`config.mk`:
```
export PLATFORM = ihp-sg13g2
export DESIGN_NAME = fmul_arb
export DESIGN_NICKNAME = d
export VERILOG_FILES = /design/src/rtl/fmul_arb.sv
export SDC_FILE = /design/constraint.sdc
export NUM_CORES = 2
export LEC_CHECK = 0
export BUFFER_PORTS_ARGS = -buffer_cell sg13g2_buf_2
export CORE_MARGIN = 30
export CORE_UTILIZATION = 55
export DETAILED_ROUTE_END_ITERATION = 10
export GPL_TIMING_DRIVEN = 1
export PLACE_DENSITY = 0.81
export SYNTH_ARGS = -nofsm -noshare
export SYNTH_HDL_FRONTEND = slang
export SYNTH_SLANG_ARGS = --single-unit
```
`constraint.sdc`:
```
create_clock -name clk -period 7.08 [get_ports clk]
set_clock_uncertainty 0.05 [all_clocks]
set_input_delay 0.354 -clock clk [delete_from_list [all_inputs] [get_ports clk]]
set_output_delay 0.354 -clock clk [all_outputs]
set_load 0.1 [all_outputs]
```
`src/rtl/fmul_arb.sv`:
```
// fmul_arb: shares one combinational single-precision multiplier between two
// requesters. Each requester has a valid/ready request channel and a
// valid/ready response channel. A round-robin arbiter picks at most one
// request per cycle. The operands go into a stage-1 register. The product is
// then captured in the winning requester's private result buffer.
// Each requester may have at most one operation in flight.
//
// Ports:
//   clk                  clock, all state changes on the rising edge
//   rst                  synchronous active-high reset
//   req_valid[1:0]       requester i presents operands
//   req_ready[1:0]       requester i accepted this cycle (one-hot or zero)
//   req_x1_0, req_x2_0   requester 0 operands
//   req_x1_1, req_x2_1   requester 1 operands
//   rsp_valid[1:0]       result buffer i holds a result
//   rsp_ready[1:0]       requester i consumes its result this cycle
//   rsp_y_0, rsp_y_1     result buffers
module fmul_arb (
    input  logic        clk,
    input  logic        rst,
    input  logic [1:0]  req_valid,
    output logic [1:0]  req_ready,
    input  logic [31:0] req_x1_0,
    input  logic [31:0] req_x2_0,
    input  logic [31:0] req_x1_1,
    input  logic [31:0] req_x2_1,
    output logic [1:0]  rsp_valid,
    input  logic [1:0]  rsp_ready,
    output logic [31:0] rsp_y_0,
    output logic [31:0] rsp_y_1
);

    logic        s1Valid_q, s1Valid_d;
    logic        s1Tag_q, s1Tag_d;
    logic [31:0] s1X1_q, s1X1_d;
    logic [31:0] s1X2_q, s1X2_d;
    logic        rrPtr_q, rrPtr_d;
    logic [1:0]  rspValid_q, rspValid_d;
    logic [31:0] rspY0_q, rspY0_d;
    logic [31:0] rspY1_q, rspY1_d;

    logic [1:0]  eligible;
    logic [1:0]  cand;
    logic [1:0]  grant;

    logic [23:0] mantA, mantB;
    logic [47:0] prod;
    logic        zeroOp;
    logic [9:0]  expSum;
    logic [9:0]  expBiased;
    logic [22:0] mantOut;
    logic [31:0] fmulY;
    logic        unused_bits;

    // Arbitration. A requester is blocked while its operation sits in stage 1.
    // It is also blocked while its result buffer is full and not being drained
    // this cycle. A buffer that drains this cycle is empty again before the
    // new result lands, so the grant is allowed. On a tie, the requester
    // that did not win last time is granted.
    always_comb begin
        eligible[0] = !(s1Valid_q && (s1Tag_q == 1'b0)) && !(rspValid_q[0] && !rsp_ready[0]);
        eligible[1] = !(s1Valid_q && (s1Tag_q == 1'b1)) && !(rspValid_q[1] && !rsp_ready[1]);
        cand = req_valid & eligible;
        grant = 2'b00;
        if (!rst) begin
            case (cand)
                2'b01:   grant = 2'b01;
                2'b10:   grant = 2'b10;
                2'b11:   grant = rrPtr_q ? 2'b01 : 2'b10;
                default: grant = 2'b00;
            endcase
        end
    end

    assign req_ready = grant;

    // Multiplier. It reads only the stage-1 registers. The hidden-bit product is
    // normalised on its MSB and truncated. A zero operand forces the
    // exponent sum to 0. Subtracting the bias then always underflows, which
    // flushes the result to a signed zero. Exponent overflow is left to wrap.
    always_comb begin
        mantA     = {1'b1, s1X1_q[22:0]};
        mantB     = {1'b1, s1X2_q[22:0]};
        prod      = mantA * mantB;
        zeroOp    = (s1X1_q[30:0] == 31'd0) || (s1X2_q[30:0] == 31'd0);
        expSum    = zeroOp ? 10'd0 : ({2'b00, s1X1_q[30:23]} + {2'b00, s1X2_q[30:23]});
        expBiased = expSum - 10'd127 + {9'd0, prod[47]};
        mantOut   = prod[47] ? prod[46:24] : prod[45:23];
        if (expBiased[9]) begin
            fmulY = {s1X1_q[31] ^ s1X2_q[31], 31'd0};
        end else begin
            fmulY = {s1X1_q[31] ^ s1X2_q[31], expBiased[7:0], mantOut};
        end
    end

    assign unused_bits = ^{prod[22:0], expBiased[8]};

    // Next-state logic for stage 1, the round-robin pointer and the result
    // buffers. A buffer reload takes priority over a consume on the same edge.
    always_comb begin
        rrPtr_d   = rrPtr_q;
        s1Valid_d = |grant;
        s1Tag_d   = s1Tag_q;
        s1X1_d    = s1X1_q;
        s1X2_d    = s1X2_q;
        if (|grant) begin
            rrPtr_d = grant[1];
            s1Tag_d = grant[1];
            s1X1_d  = grant[1] ? req_x1_1 : req_x1_0;
            s1X2_d  = grant[1] ? req_x2_1 : req_x2_0;
        end

        rspValid_d = rspValid_q & ~rsp_ready;
        rspY0_d    = rspY0_q;
        rspY1_d    = rspY1_q;
        if (s1Valid_q && (s1Tag_q == 1'b0)) begin
            rspValid_d[0] = 1'b1;
            rspY0_d       = fmulY;
        end
        if (s1Valid_q && (s1Tag_q == 1'b1)) begin
            rspValid_d[1] = 1'b1;
            rspY1_d       = fmulY;
        end
    end

    // State registers. Reset drops everything in flight. The pointer starts
    // at 1 so that requester 0 wins the first tie.
    always_ff @(posedge clk) begin
        if (rst) begin
            s1Valid_q  <= 1'b0;
            s1Tag_q    <= 1'b0;
            s1X1_q     <= 32'd0;
            s1X2_q     <= 32'd0;
            rrPtr_q    <= 1'b1;
            rspValid_q <= 2'b00;
            rspY0_q    <= 32'd0;
            rspY1_q    <= 32'd0;
        end else begin
            s1Valid_q  <= s1Valid_d;
            s1Tag_q    <= s1Tag_d;
            s1X1_q     <= s1X1_d;
            s1X2_q     <= s1X2_d;
            rrPtr_q    <= rrPtr_d;
            rspValid_q <= rspValid_d;
            rspY0_q    <= rspY0_d;
            rspY1_q    <= rspY1_d;
        end
    end

    assign rsp_valid = rspValid_q;
    assign rsp_y_0   = rspY0_q;
    assign rsp_y_1   = rspY1_q;

endmodule

```
`ihp-sg13g2_excerpts/config.mk`:
```
# Some lines of ihp-sg13g2/config.mk
# A value set with ?= is a default, which the design's own settings replace.
export DONT_USE_CELLS += \
sg13g2_lgcp_1 \
sg13g2_sighold \
sg13g2_slgcp_1 \
sg13g2_dfrbp_2
export CORE_MARGIN ?= 17.5
export PLACE_DENSITY ?= 0.65
export MIN_ROUTING_LAYER    ?= Metal2
export MAX_ROUTING_LAYER    ?= Metal5
```
`ihp-sg13g2_excerpts/tech.lef`:
```
# Some lines of ihp-sg13g2/lef/sg13g2_tech.lef
LAYER Metal2
  TYPE ROUTING ;
  DIRECTION VERTICAL ;
  PITCH 0.48 ;
  WIDTH 0.20 ;
END Metal2
LAYER Metal3
  TYPE ROUTING ;
  DIRECTION HORIZONTAL ;
  PITCH 0.42 ;
  WIDTH 0.20 ;
END Metal3
LAYER Metal4
  TYPE ROUTING ;
  DIRECTION VERTICAL ;
  PITCH 0.48 ;
  WIDTH 0.20 ;
END Metal4
LAYER Metal5
  TYPE ROUTING ;
  DIRECTION HORIZONTAL ;
  PITCH 0.42 ;
  WIDTH 0.20 ;
END Metal5
# Some lines of ihp-sg13g2/lef/sg13g2_stdcell.lef
SITE CoreSite
  CLASS CORE ;
  SIZE 0.48 BY 3.78 ;
END CoreSite
```
`ihp-sg13g2_excerpts/setRC.tcl`:
```
# Some lines of ihp-sg13g2/setRC.tcl
# Resistance in kohm and capacitance in pF, per um of wire. Final timing uses extracted values instead.
set_layer_rc -layer Metal2 -resistance 2.53519E-03 -capacitance 1.69121E-04
set_layer_rc -layer Metal3 -resistance 1.54329E-03 -capacitance 1.82832E-04
set_layer_rc -layer Metal4 -resistance 6.31424E-04 -capacitance 1.66454E-04
set_layer_rc -layer Metal5 -resistance 6.84051E-04 -capacitance 8.57431E-05
set_wire_rc -signal -resistance 2.07259E-03 -capacitance 1.73072E-04
set_wire_rc -clock -resistance 2.48603E-03 -capacitance 1.44812E-04
```
`ihp-sg13g2_excerpts/cells.lib`:
```
/* Excerpt of the cell library that the flow read, with its values unchanged. It holds, for a
   selection of cell families, the type with the most instances after synthesis. Some cells of the
   worst setup path after layout are included. Some of that path's arcs have their delay table, with
   only the index points near the path's slews and loads. Where several tables fit an arc's edges,
   the slowest sets its delay; tables that set no delay on this path are left out. The other tables
   are samples, cut to their first index points. Other cells, attributes and tables are omitted. */
/* ihp-sg13g2/lib/sg13g2_stdcell_typ_1p20V_25C.lib */
library (sg13g2_stdcell_typ_1p20V_25C) {
  delay_model : table_lookup;
  capacitive_load_unit (1,pf);
  leakage_power_unit : "1pW";
  time_unit : "1ns";
  voltage_unit : "1V";
  nom_temperature : 25;
  nom_voltage : 1.2;
  operating_conditions (sg13g2_stdcell_typ_1p20V_25C) {
    process : 1;
    temperature : 25;
    voltage : 1.2;
  }
  power_lut_template (POWER_7x7ds1) {
    variable_1 : input_transition_time;
    variable_2 : total_output_net_capacitance;
  }
  lu_table_template (TIMING_DELAY_7x7ds1) {
    variable_1 : input_net_transition;
    variable_2 : total_output_net_capacitance;
  }
  cell (sg13g2_a22oi_1) {
    area : 10.8486;
    pin (Y) {
      direction : "output";
      function : "!((A1*A2)+(B1*B2))";
      timing () {
        related_pin : "A2";
        timing_sense : negative_unate;
        timing_type : combinational;
        when : "(A1 * B1)";
        cell_fall (TIMING_DELAY_7x7ds1) {
          index_1 ("0.0186, 0.0966, 0.174");
          index_2 ("0.001, 0.0234, 0.039");
          values ( \
            "0.0483823, 0.143352, 0.207556", \
            "0.0785711, 0.180684, 0.24529", \
            "0.0991092, 0.213344, 0.280313" \
          );
        }
      }
    }
    pin (A1) {
      direction : "input";
      capacitance : 0.00310361;
    }
    pin (A2) {
      direction : "input";
      capacitance : 0.00309569;
    }
    pin (B1) {
      direction : "input";
      capacitance : 0.00303787;
    }
    pin (B2) {
      direction : "input";
      capacitance : 0.00301539;
    }
  }
  cell (sg13g2_dfrbpq_1) {
    area : 48.9888;
    pin (Q) {
      direction : "output";
      function : "IQ";
      timing () {
        related_pin : "CLK";
        timing_sense : non_unate;
        timing_type : rising_edge;
        cell_rise (TIMING_DELAY_7x7ds1) {
          index_1 ("0.0186, 0.0966");
          index_2 ("0.0234, 0.039");
          values ( \
            "0.221556, 0.264872", \
            "0.259702, 0.303134" \
          );
        }
      }
    }
    pin (CLK) {
      direction : "input";
      capacitance : 0.00276968;
    }
    pin (D) {
      direction : "input";
      capacitance : 0.00141962;
    }
    pin (RESET_B) {
      direction : "input";
      capacitance : 0.00508666;
    }
    ff (IQ,IQN) {
      clear : "RESET_B'";
      clocked_on : "CLK";
      next_state : "D";
    }
  }
  cell (sg13g2_mux2_1) {
    area : 18.144;
    pin (X) {
      direction : "output";
      function : "(!S*A0)+(S*A1)";
      timing () {
        related_pin : "S";
        timing_sense : negative_unate;
        timing_type : combinational;
        when : "(A0 * !A1)";
        cell_fall (TIMING_DELAY_7x7ds1) {
          index_1 ("0.0966, 0.174");
          index_2 ("0.001, 0.0234, 0.039");
          values ( \
            "0.171992, 0.237997, 0.274246", \
            "0.193266, 0.259153, 0.295551" \
          );
        }
      }
    }
    pin (A0) {
      direction : "input";
      capacitance : 0.00278055;
    }
    pin (A1) {
      direction : "input";
      capacitance : 0.00288461;
    }
    pin (S) {
      direction : "input";
      capacitance : 0.00505031;
    }
  }
  cell (sg13g2_nand2_1) {
    area : 7.2576;
    cell_leakage_power : 81.2456;
    pin (Y) {
      direction : "output";
      function : "!(A*B)";
      timing () {
        related_pin : "A";
        timing_sense : negative_unate;
        timing_type : combinational;
        cell_fall (TIMING_DELAY_7x7ds1) {
          index_1 ("0.174, 0.3294");
          index_2 ("0.001, 0.0234, 0.039");
          values ( \
            "0.0657727, 0.201198, 0.27019", \
            "0.083334, 0.257155, 0.338092" \
          );
        }
      }
      internal_power () {
        related_pin : "B";
        rise_power (POWER_7x7ds1) {
          index_1 ("0.0186, 0.0966, 0.174");
          index_2 ("0.001, 0.0234");
          values ( \
            "0.00191815, 0.00206323", \
            "0.00176814, 0.00192937", \
            "0.00188254, 0.00186873" \
          );
        }
      }
    }
    pin (A) {
      direction : "input";
      capacitance : 0.00288593;
    }
    pin (B) {
      direction : "input";
      capacitance : 0.00297812;
    }
  }
  cell (sg13g2_nor2_1) {
    area : 7.2576;
    cell_leakage_power : 82.9235;
    pin (Y) {
      direction : "output";
      function : "!(A+B)";
    }
    pin (A) {
      direction : "input";
      capacitance : 0.00304068;
    }
    pin (B) {
      direction : "input";
      capacitance : 0.00291906;
    }
  }
  cell (sg13g2_o21ai_1) {
    area : 9.072;
    cell_leakage_power : 126.64;
    pin (Y) {
      direction : "output";
      function : "!((A1+A2)*B1)";
      timing () {
        related_pin : "A2";
        timing_sense : negative_unate;
        timing_type : combinational;
        cell_rise (TIMING_DELAY_7x7ds1) {
          index_1 ("0.0186, 0.0966, 0.174, 0.3294, 0.6408");
          index_2 ("0.0234, 0.039, 0.0648");
          values ( \
            "0.216364, 0.323736, 0.501108", \
            "0.251992, 0.359716, 0.537206", \
            "0.286795, 0.394957, 0.572486", \
            "0.351492, 0.466028, 0.646014", \
            "0.454787, 0.590403, 0.787454" \
          );
        }
      }
    }
    pin (A1) {
      direction : "input";
      capacitance : 0.00337155;
    }
    pin (A2) {
      direction : "input";
      capacitance : 0.0033406;
    }
    pin (B1) {
      direction : "input";
      capacitance : 0.00320963;
    }
  }
  cell (sg13g2_xnor2_1) {
    area : 14.5152;
    cell_leakage_power : 194.767;
    pin (Y) {
      direction : "output";
      function : "!(A^B)";
      internal_power () {
        related_pin : "B";
        rise_power (POWER_7x7ds1) {
          index_1 ("0.0186, 0.0966");
          index_2 ("0.001, 0.0234");
          values ( \
            "0.00795466, 0.0079216", \
            "0.00761747, 0.00777512" \
          );
        }
      }
    }
    pin (A) {
      direction : "input";
      capacitance : 0.00562179;
    }
    pin (B) {
      direction : "input";
      capacitance : 0.00508831;
    }
  }
  cell (sg13g2_xor2_1) {
    area : 14.5152;
    pin (X) {
      direction : "output";
      function : "(A^B)";
      timing () {
        related_pin : "A";
        timing_sense : positive_unate;
        timing_type : combinational;
        when : "!B";
        cell_rise (TIMING_DELAY_7x7ds1) {
          index_1 ("0.0966, 0.174");
          index_2 ("0.0234, 0.039, 0.0648");
          values ( \
            "0.241829, 0.332504, 0.481608", \
            "0.266107, 0.356604, 0.505868" \
          );
        }
      }
    }
    pin (A) {
      direction : "input";
      capacitance : 0.00574527;
    }
    pin (B) {
      direction : "input";
      capacitance : 0.00513561;
    }
  }
}
```
=== Word level (Yosys, flattened, before mapping) ===
Index checks and enable logic that the tools add are counted.

* Memories: 0
* Logic and storage cells: 46
* Bits in writable memories: 0
* Bits in latches: 0
* Output and inout bits: 68
* Register bits after elaboration: 133
* Input bits: 134
* Bits in read-only memories: 0

* Equal/unequal tests: 3
* $add $sub $neg: 3
* Div/mod/pow operators: 0
* $lt $le $gt $ge: 0
* Shift-type cells: 0
* Reductions and logical operators: 16
* Mux-type cells: 10
* Bitwise gates (word level): 5
* Multipliers: 1

{| class="wikitable"
|+ Operators by type and width
! cell !! count
|-
| $mux 32 || 2
|-
| $logic_not 31->1 || 2
|-
| $mul 24x24->48 || 1
|-
| $mux 31 || 1
|-
| $mux 23 || 1
|-
| $add 10x1->10 || 1
|-
| $sub 9x7->10 const B || 1
|-
| $add 8x8->9 || 1
|-
| $mux 9 || 1
|-
| $logic_and 1x1->1 || 6
|-
| $logic_not 1->1 || 6
|-
| $pmux 2 s3 || 1
|-
| $and 2x2->2 || 2
|-
| $eq 2x2->1 const B || 2
|-
| $mux 2 || 2
|-
| $eq 2x1->1 const B || 1
|-
| $mux 1 || 2
|-
| $not 2->2 || 1
|-
| $reduce_or 2->1 || 1
|-
| $logic_or 1x1->1 || 1
|-
| $not 1->1 || 1
|-
| $xor 1x1->1 || 1
|}

=== Logic depth before layout (Yosys ltp) ===
* Depth after elaboration: 9
* Depth in mapped cells: 42
* Mapped depth without buffers: 27

=== Worst setup path before layout ===
Ideal clock, no wire load.

* Path kind: reg-to-reg
* Start: register s1X1_q[7]
* End: register rspY0_q[28] (netlist: rsp_y_0[28])
* Path slack: 2.891 ns
* Stages on the path, launching flop included: 41
* Data required time: 6.902 ns
* Buffers on the path: 14
* Library setup time: 0.128 ns
* Clock period less this slack: 4.189 ns
* Data arrival time: 4.011 ns
* Cells stage by stage: dfrbpq_1 buf_8 buf_8 buf_8 nand4_1 o21ai_1 buf_1 xor2_1 xnor2_1 nor3_1 or3_1 buf_2 nand4_1 a21oi_1 xnor2_1 nand3_1 a21o_1 buf_2 [... 5 more ...] nand2_1 o21ai_1 buf_2 and2_1 buf_8 a22oi_1 a21oi_2 a22oi_1 buf_4 nor3_2 buf_8 nor2_2 buf_8 nor2_2 nand2b_2 buf_8 buf_16 o21ai_1

* Longest elaborated chain between the ends: 6
* Elaborated cells on any way between the ends: 7
* Classes of those cells: add/sub: 2; mul: 1; mux: 2; reduce/logical: 2

{| class="wikitable"
|+ RTL lines
! what !! line !! text
|-
| start: declaration || 35 || <nowiki>logic [31:0] s1X1_q, s1X1_d;</nowiki>
|-
| start signal: assignment || 132 || <nowiki>s1X1_q <= 32'd0;</nowiki>
|-
| start signal: assignment || 141 || <nowiki>s1X1_q <= s1X1_d;</nowiki>
|-
| parallel branches: the longest is 4 deep, another holds $mul 24x24->48 || -- ||
|-
| $add 10x1->10 (*) || 87 || <nowiki>expBiased = expSum - 10'd127 + {9'd0, prod[47]};</nowiki>
|-
| $mux 31 (*) || 89 || <nowiki>if (expBiased[9]) begin</nowiki>
|-
| end signal: assignment || 145 || <nowiki>rspY0_q <= rspY0_d;</nowiki>
|-
| end: declaration || 39 || <nowiki>logic [31:0] rspY0_q, rspY0_d;</nowiki>
|}

Every way passes the cells marked *.
A chain may end at the register's enable or synchronous reset.

=== Worst setup path in the final report ===
* Start: register s1X1_q[3]
* End: register rspY1_q[15] (netlist: rsp_y_1[15])

* Longest elaborated chain between the ends: 6
* Elaborated cells on any way between the ends: 8
* Classes of those cells: add/sub: 2; mul: 1; mux: 3; reduce/logical: 2

{| class="wikitable"
|+ RTL lines
! what !! line !! text
|-
| parallel branches: the longest is 5 deep, another holds $mul 24x24->48 || -- ||
|-
| $mux 31 (*) || 89 ||
|-
| end signal: assignment || 146 || <nowiki>rspY1_q <= rspY1_d;</nowiki>
|-
| end: declaration || 40 || <nowiki>logic [31:0] rspY1_q, rspY1_d;</nowiki>
|}

Marks and branches as above.

=== Use of the excerpt's cells after synthesis ===
{| class="wikitable"
|+ Instances and area
! cell !! count !! area (um^2)
|-
| nand2_1 || 933 || 6771.3
|-
| xnor2_1 || 663 || 9623.6
|-
| o21ai_1 || 582 || 5279.9
|-
| nor2_1 || 430 || 3120.8
|-
| xor2_1 || 278 || 4035.2
|-
| a22oi_1 || 184 || 1996.1
|-
| dfrbpq_1 || 133 || 6515.5
|-
| mux2_1 || 58 || 1052.4
|-
| other types (32) || 2910 || 31267.6
|-
| all cells || 6171 || 69662.4
|}

=== Slew, load and delay along the final worst setup path ===
Extracted parasitics: loads include the wires, and delays are computed at the effective capacitance, not at the whole load.

* Path kind: reg-to-reg
* Clock arrival at the launching flip-flop: 0.2968 ns

{| class="wikitable"
|+ Arc by arc
! cell !! pins !! edges !! wire delay to the input (ns) !! input slew (ns) !! load capacitance (pF) !! arc delay (ns) !! arrival at the output (ns)
|-
| dfrbpq_1 || CLK to Q || rise to rise || 0.0000 || 0.0232 || 0.0334 || 0.2515 || 0.5482
|-
| buf_1 || A to X || rise to rise || 0.0003 || 0.1408 || 0.0286 || 0.1757 || 0.7243
|-
| buf_1 || A to X || rise to rise || 0.0005 || 0.1229 || 0.0324 || 0.1815 || 0.9063
|-
| buf_1 || A to X || rise to rise || 0.0003 || 0.1378 || 0.0333 || 0.1882 || 1.0948
|-
| buf_1 || A to X || rise to rise || 0.0004 || 0.1417 || 0.0354 || 0.1950 || 1.2902
|-
| a22oi_1 || A2 to Y || rise to fall || 0.0006 || 0.1501 || 0.0042 || 0.1084 || 1.3991
|-
| o21ai_1 || A1 to Y || fall to rise || 0.0000 || 0.0748 || 0.0153 || 0.1894 || 1.5885
|-
| xnor2_1 || A to Y || rise to rise || 0.0002 || 0.1855 || 0.0061 || 0.1434 || 1.7321
|-
| xnor2_1 || B to Y || rise to rise || 0.0000 || 0.1076 || 0.0090 || 0.1291 || 1.8612
|-
| xor2_1 || A to X || rise to rise || 0.0000 || 0.1147 || 0.0284 || 0.2760 || 2.1373
|-
| xnor2_1 || A to Y || rise to rise || 0.0007 || 0.2558 || 0.0136 || 0.2015 || 2.3396
|-
| nand3_1 || C to Y || rise to fall || 0.0002 || 0.1587 || 0.0104 || 0.1587 || 2.4984
|-
| [... 7 more ...] || -- || -- || -- || -- || -- || -- || --
|-
| nor3_2 || B to Y || fall to rise || 0.0002 || 0.1925 || 0.0261 || 0.2287 || 4.1080
|-
| nand2_1 || A to Y || rise to fall || 0.0002 || 0.2033 || 0.0039 || 0.0874 || 4.1957
|-
| o21ai_1 || A2 to Y || fall to rise || 0.0000 || 0.0702 || 0.0403 || 0.3550 || 4.5507
|-
| and2_1 || A to X || rise to rise || 0.0024 || 0.4185 || 0.0298 || 0.2536 || 4.8068
|-
| a22oi_1 || B1 to Y || rise to fall || 0.0012 || 0.1314 || 0.0354 || 0.2340 || 5.0420
|-
| o21ai_1 || A2 to Y || fall to rise || 0.0015 || 0.2265 || 0.0297 || 0.3531 || 5.3966
|-
| buf_1 || A to X || rise to rise || 0.0002 || 0.3291 || 0.0397 || 0.2479 || 5.6447
|-
| buf_1 || A to X || rise to rise || 0.0003 || 0.1678 || 0.0271 || 0.1794 || 5.8244
|-
| buf_1 || A to X || rise to rise || 0.0002 || 0.1172 || 0.0345 || 0.1859 || 6.0105
|-
| mux2_1 || S to X || rise to fall || 0.0004 || 0.1464 || 0.0110 || 0.2150 || 6.2259
|-
| a22oi_1 || B2 to Y || fall to rise || 0.0001 || 0.0617 || 0.0078 || 0.1054 || 6.3314
|-
| nor2_1 || B to Y || rise to fall || 0.0001 || 0.1166 || 0.0048 || 0.0600 || 6.3916
|}

* Data arrival time: 6.3916 ns
* Data required time: 7.1979 ns
* Path slack: 0.8063 ns

==> results by stage <==
STA:
- The total count of hold-check failures in the final report is 0.
- Static timing analysis puts the maximum clock frequency at 0.159 GHz.
- The number of setup violations in the final report is 0.
- After layout, the worst setup slack is 0.806 ns.
- The max-fanout violation count is 1.
- Measured against its own limit, the worst slew margin works out to 73.9%.
- For the pin with the worst max-slew slack, the measured transition is 0.656 ns.
- For the final routed database, the setup TNS stands at 0 ns.
- The share of the clock period used by the worst path after layout is 88.6%.
- Setup repair after global routing left no endpoint under its margin.
- The worst path needs 6.27 ns of the cycle, external delays included.
- The number of max-slew violations in the final report is 0.

Global routing:
- In the global route stage, overall resource usage came out at 12.1%.
- The number of global-route vias before repair is 39,000.
- The aggregate global routing overflow is 0.
- The Metal4 demand-to-capacity share in global routing is 1.12%.
- The first global-routing pass estimated 257,000 um of wire.
- The Metal3 track demand over resource is 19.5%.
- Entering global routing, the biggest net connects 17 pins.
- In the global route stage, Metal2 resource usage came out at 28.8%.
- Metal2 is the most crowded layer.
- The initial antenna violation count came to 0.

Layout:
- The number of filler cells placed in the layout is 7,483.
- Once layout is complete, the utilization of the core stands at 55.1%.
- The storage element area is 6520 um2.
- Summing all multi-input logic gate instances after layout gives 53,500 um2.
- The layout cell share with drive strength beyond 1 is 4.64%.
- The library cells used most frequently in the layout, excluding fill and tap cells, are 933 x sg13g2_nand2_1, 663 x sg13g2_xnor2_1, 582 x sg13g2_o21ai_1.
- After the last flow step, the layout net total stands at 6,504.
- The most common cell after layout, fill and taps aside is sg13g2_nand2_1.
- The relative area change from synthesis to final layout is -0.182%.

Floorplanning:
- The initial utilization of the core area, before any placement, comes to 55.2%.
- In this run the core area contains 94 standard-cell rows.
- The vertical extent of the die is 416 um.
- The design received a total of 0 well taps at floorplan.
- 202 I/O pins were placed.
- The overall die width is 416 um.
- The die covers 173,000 um2.
- The area of the core region is 126,000 um2.

Clock tree:
- The clock tree from TritonCTS is built.
- Post-CTS repair changed the size of 0 cells.
- The tree is rooted in a sg13g2_buf_16.
- The later-pin clock latency in the skew report is 0.29 ns.
- Clock-pin slew was measured on the worst setup and hold paths at 0.02 ns.
- The number of CTS-inserted buffers is 49.
- Buffers added to address setup during post-CTS repair amount to 0.
- The number of hold-repair buffers added at the cts stage is 0.
- The maximum clock path buffer count is 3.
- The H-tree generated during clock tree synthesis spans 5 levels.
- Clock tree synthesis found a total of 133 sinks.

Yosys:
- For this run, the number of Yosys warnings is 1.
- The number of distinct library cell variants in the gate-level netlist after synthesis is 40.
- The library cell occupying the most area in the post-synthesis netlist is sg13g2_xnor2_1.
- Counting flops and latches in the post-synthesis netlist gives 133.
- The proportion of synthesized chip area in sequential cells is 9.35%.
- By area the synthesized netlist is led by sg13g2_xnor2_1 14%, sg13g2_nand2_1 9.7%, sg13g2_dfrbpq_1 9.4%.
- The area of the mapped netlist is 69,700 um2.
- Among all flip-flop cells after synthesis, the most frequent one is sg13g2_dfrbpq_1.
- The cell count after synthesis came out at 6,171.
- The average footprint of a synthesized cell is 11.3 um2.
- The synthesized design devotes to its leading area cell type 13.8% of total area.

Routing:
- The average routed wire per standard cell is 26.3 um.
- The number of iterations in the first detailed-routing pass is 5.
- For this block, the routed nets add up to 168,000 um of wire.
- Dividing the detail-routed via count by the number of cells gives 6.73.
- Once detail routing completed, the nets flagged for antenna violations numbered 0.
- After the first detailed-routing iteration, the DRC count stood at 3,304.
- The DRC violation count after routing is 0.
- The via count of the routed design is 42,900.

Critical path:
- The critical path contains buffers and inverters numbering 7 combined.
- On the worst path, the slowest cell contributes a delay of 0.35 ns.
- Among cell families on the critical path, the largest total delay comes from simple AND/OR/NAND/NOR gates.
- The required arrival time at the worst endpoint is 7.20 ns.
- The data arrival time of the critical path is 6.39 ns.
- The critical path capture point type is a flop.
- The maximum fanout encountered on the critical timing path is 8.
- The worst setup path category is flop to flop.
- The slowest stage of the critical path belongs to the cell sg13g2_o21ai_1.
- The startpoint class of the critical path is a flop.
- The dominant cell type by count on the critical path is sg13g2_buf_1.

Pwr:
- For this design the ratio of total power to cell area is 127 nW/um2.
- Sequential cells burn 13.8% of the power.
- The power share of the combinational group is 70.7%.
- The reported leakage power is 3.84 uW.
- The worst IR drop on VDD is 6.04 mV.
- Per report_power, the clock group accounts for 15.4% of the total.
- The cell-internal power is 4380 uW.
- For this design the total switching power over the nets is 4450 uW.
- The fraction of power spent switching nets is 50.4%.

Placement:
- The number of buffer cells added on primary ports is 201.
- The worst-case setup slack after placement is 0.964 ns.
- The final weighted congestion in routability-driven placement is 0.599.
- The detailed placer's ending HPWL is 140,000 um.

Run status:
- The checks that failed: max-fanout violations.
- The run finished, with violations left.

Job:
- The reported max-cap violation count is 0.

Worst hold path:
- The worst hold-check path type is flop to flop.
[state kept, by name, summed over array words and instances (netlist names)]
signal and flops:
rrPtr_q 1, rsp_valid 2, rsp_y_0 32, rsp_y_1 32
s1Tag_q 1, s1Valid_q 1, s1X1_q 32, s1X2_q 32
[worst paths after layout]
check,startpoint,to,slack [ns],cells after the start
min reg2reg,rsp_y_1[28],rsp_y_1[28],0.23,2
max reg2reg,s1X1_q[3],rsp_y_1[15],0.81,30
max,s1X1_q[3],rsp_y_1[15],0.81,30
min,rsp_y_1[28],rsp_y_1[28],0.23,2
[routing by layer]
layer	share of wire, %	routed length, um
Metal2	46	77100
Metal3	44	74400
Metal4	9.3	15700
Metal5	0.31	526
[power groups by stage]
| stage | clock network [uW] | logic, uW | registers, uW |
|---|---|---|---|
| floorplan | 0 | 4910 | 1350 |
| global placement | 0 | 6000 | 1220 |
| detailed placement | 0 | 6150 | 1220 |
| CTS | 1360 | 6200 | 1220 |
| global route | 1400 | 6840 | 1230 |
| finish | 1360 | 6250 | 1220 |
[synth_stat cells, types with 3 or more instances]
cell type and number:
sg13g2_nand2b_1 165, sg13g2_or2_1 134, sg13g2_a21oi_1 354, sg13g2_a221oi_1 152, sg13g2_and3_1 59, sg13g2_or4_1 7
sg13g2_a21oi_2 3, sg13g2_nor2_2 8, sg13g2_a22oi_1 184, sg13g2_buf_1 304, sg13g2_dfrbpq_1 133, sg13g2_nor3_1 158
sg13g2_buf_4 114, sg13g2_buf_8 156, sg13g2_xor2_1 278, sg13g2_a21o_1 170, sg13g2_and4_1 23, sg13g2_and2_1 220
sg13g2_nor4_1 39, sg13g2_nor4_2 4, sg13g2_nor3_2 4, sg13g2_nand2_1 933, sg13g2_buf_2 122, sg13g2_nand4_1 152
sg13g2_mux2_1 58, sg13g2_xnor2_1 663, sg13g2_o21ai_1 582, sg13g2_nor2_1 430, sg13g2_nand3_1 176, sg13g2_inv_1 129
sg13g2_nand3b_1 74, sg13g2_or3_1 48, sg13g2_buf_16 7, sg13g2_nor2b_1 114, sg13g2_nand2_2 6
[cells by family (layout without fill, tap and decap cells)]
family,after synthesis,count (layout),share of synthesized area (%)
multiplexers,58,58,1.51
XOR/XNOR,941,941,19.6
AND/OR/NAND/NOR,2759,2759,34.2
buffers and inverters,834,904,13.9
AO/OA/AOI/OAI,1445,1445,21.4
flip-flops,133,133,9.35
other,1,134,0.0104
[layout make-up]
| type | instances | area share, % |
|---|---|---|
| multi-input combinational | 5203 | 76.9 |
| sequential | 133 | 9.37 |
| timing repair buffer | 719 | 8.09 |
| clock buffer | 49 | 3.20 |
| tie | 133 | 1.39 |
| inverter | 131 | 1.03 |
| clock inverter | 5 | 0.0391 |
| antenna | 1 | 0.00783 |
[tightest hold or removal path, cell delays in order, from the launching register on]
cell and delay [ns]:
sg13g2_dfrbpq_1 0.17, sg13g2_nand2_1 0.04, sg13g2_o21ai_1 0.04
[stage by stage]
step                      hold WS, ns  power, uW  std cells  cell area [um2]
after floorplan                 0.248       6260       6303            70600
after global placement          0.222       7230       6319            67300
after detailed placement        0.226       7370       6319            67300
after CTS                       0.206       8780       6373            69500
after global routing            0.215       9470       6373            69500
final                           0.234       8830       6374            69500
(Power assumes the default switching activity.)
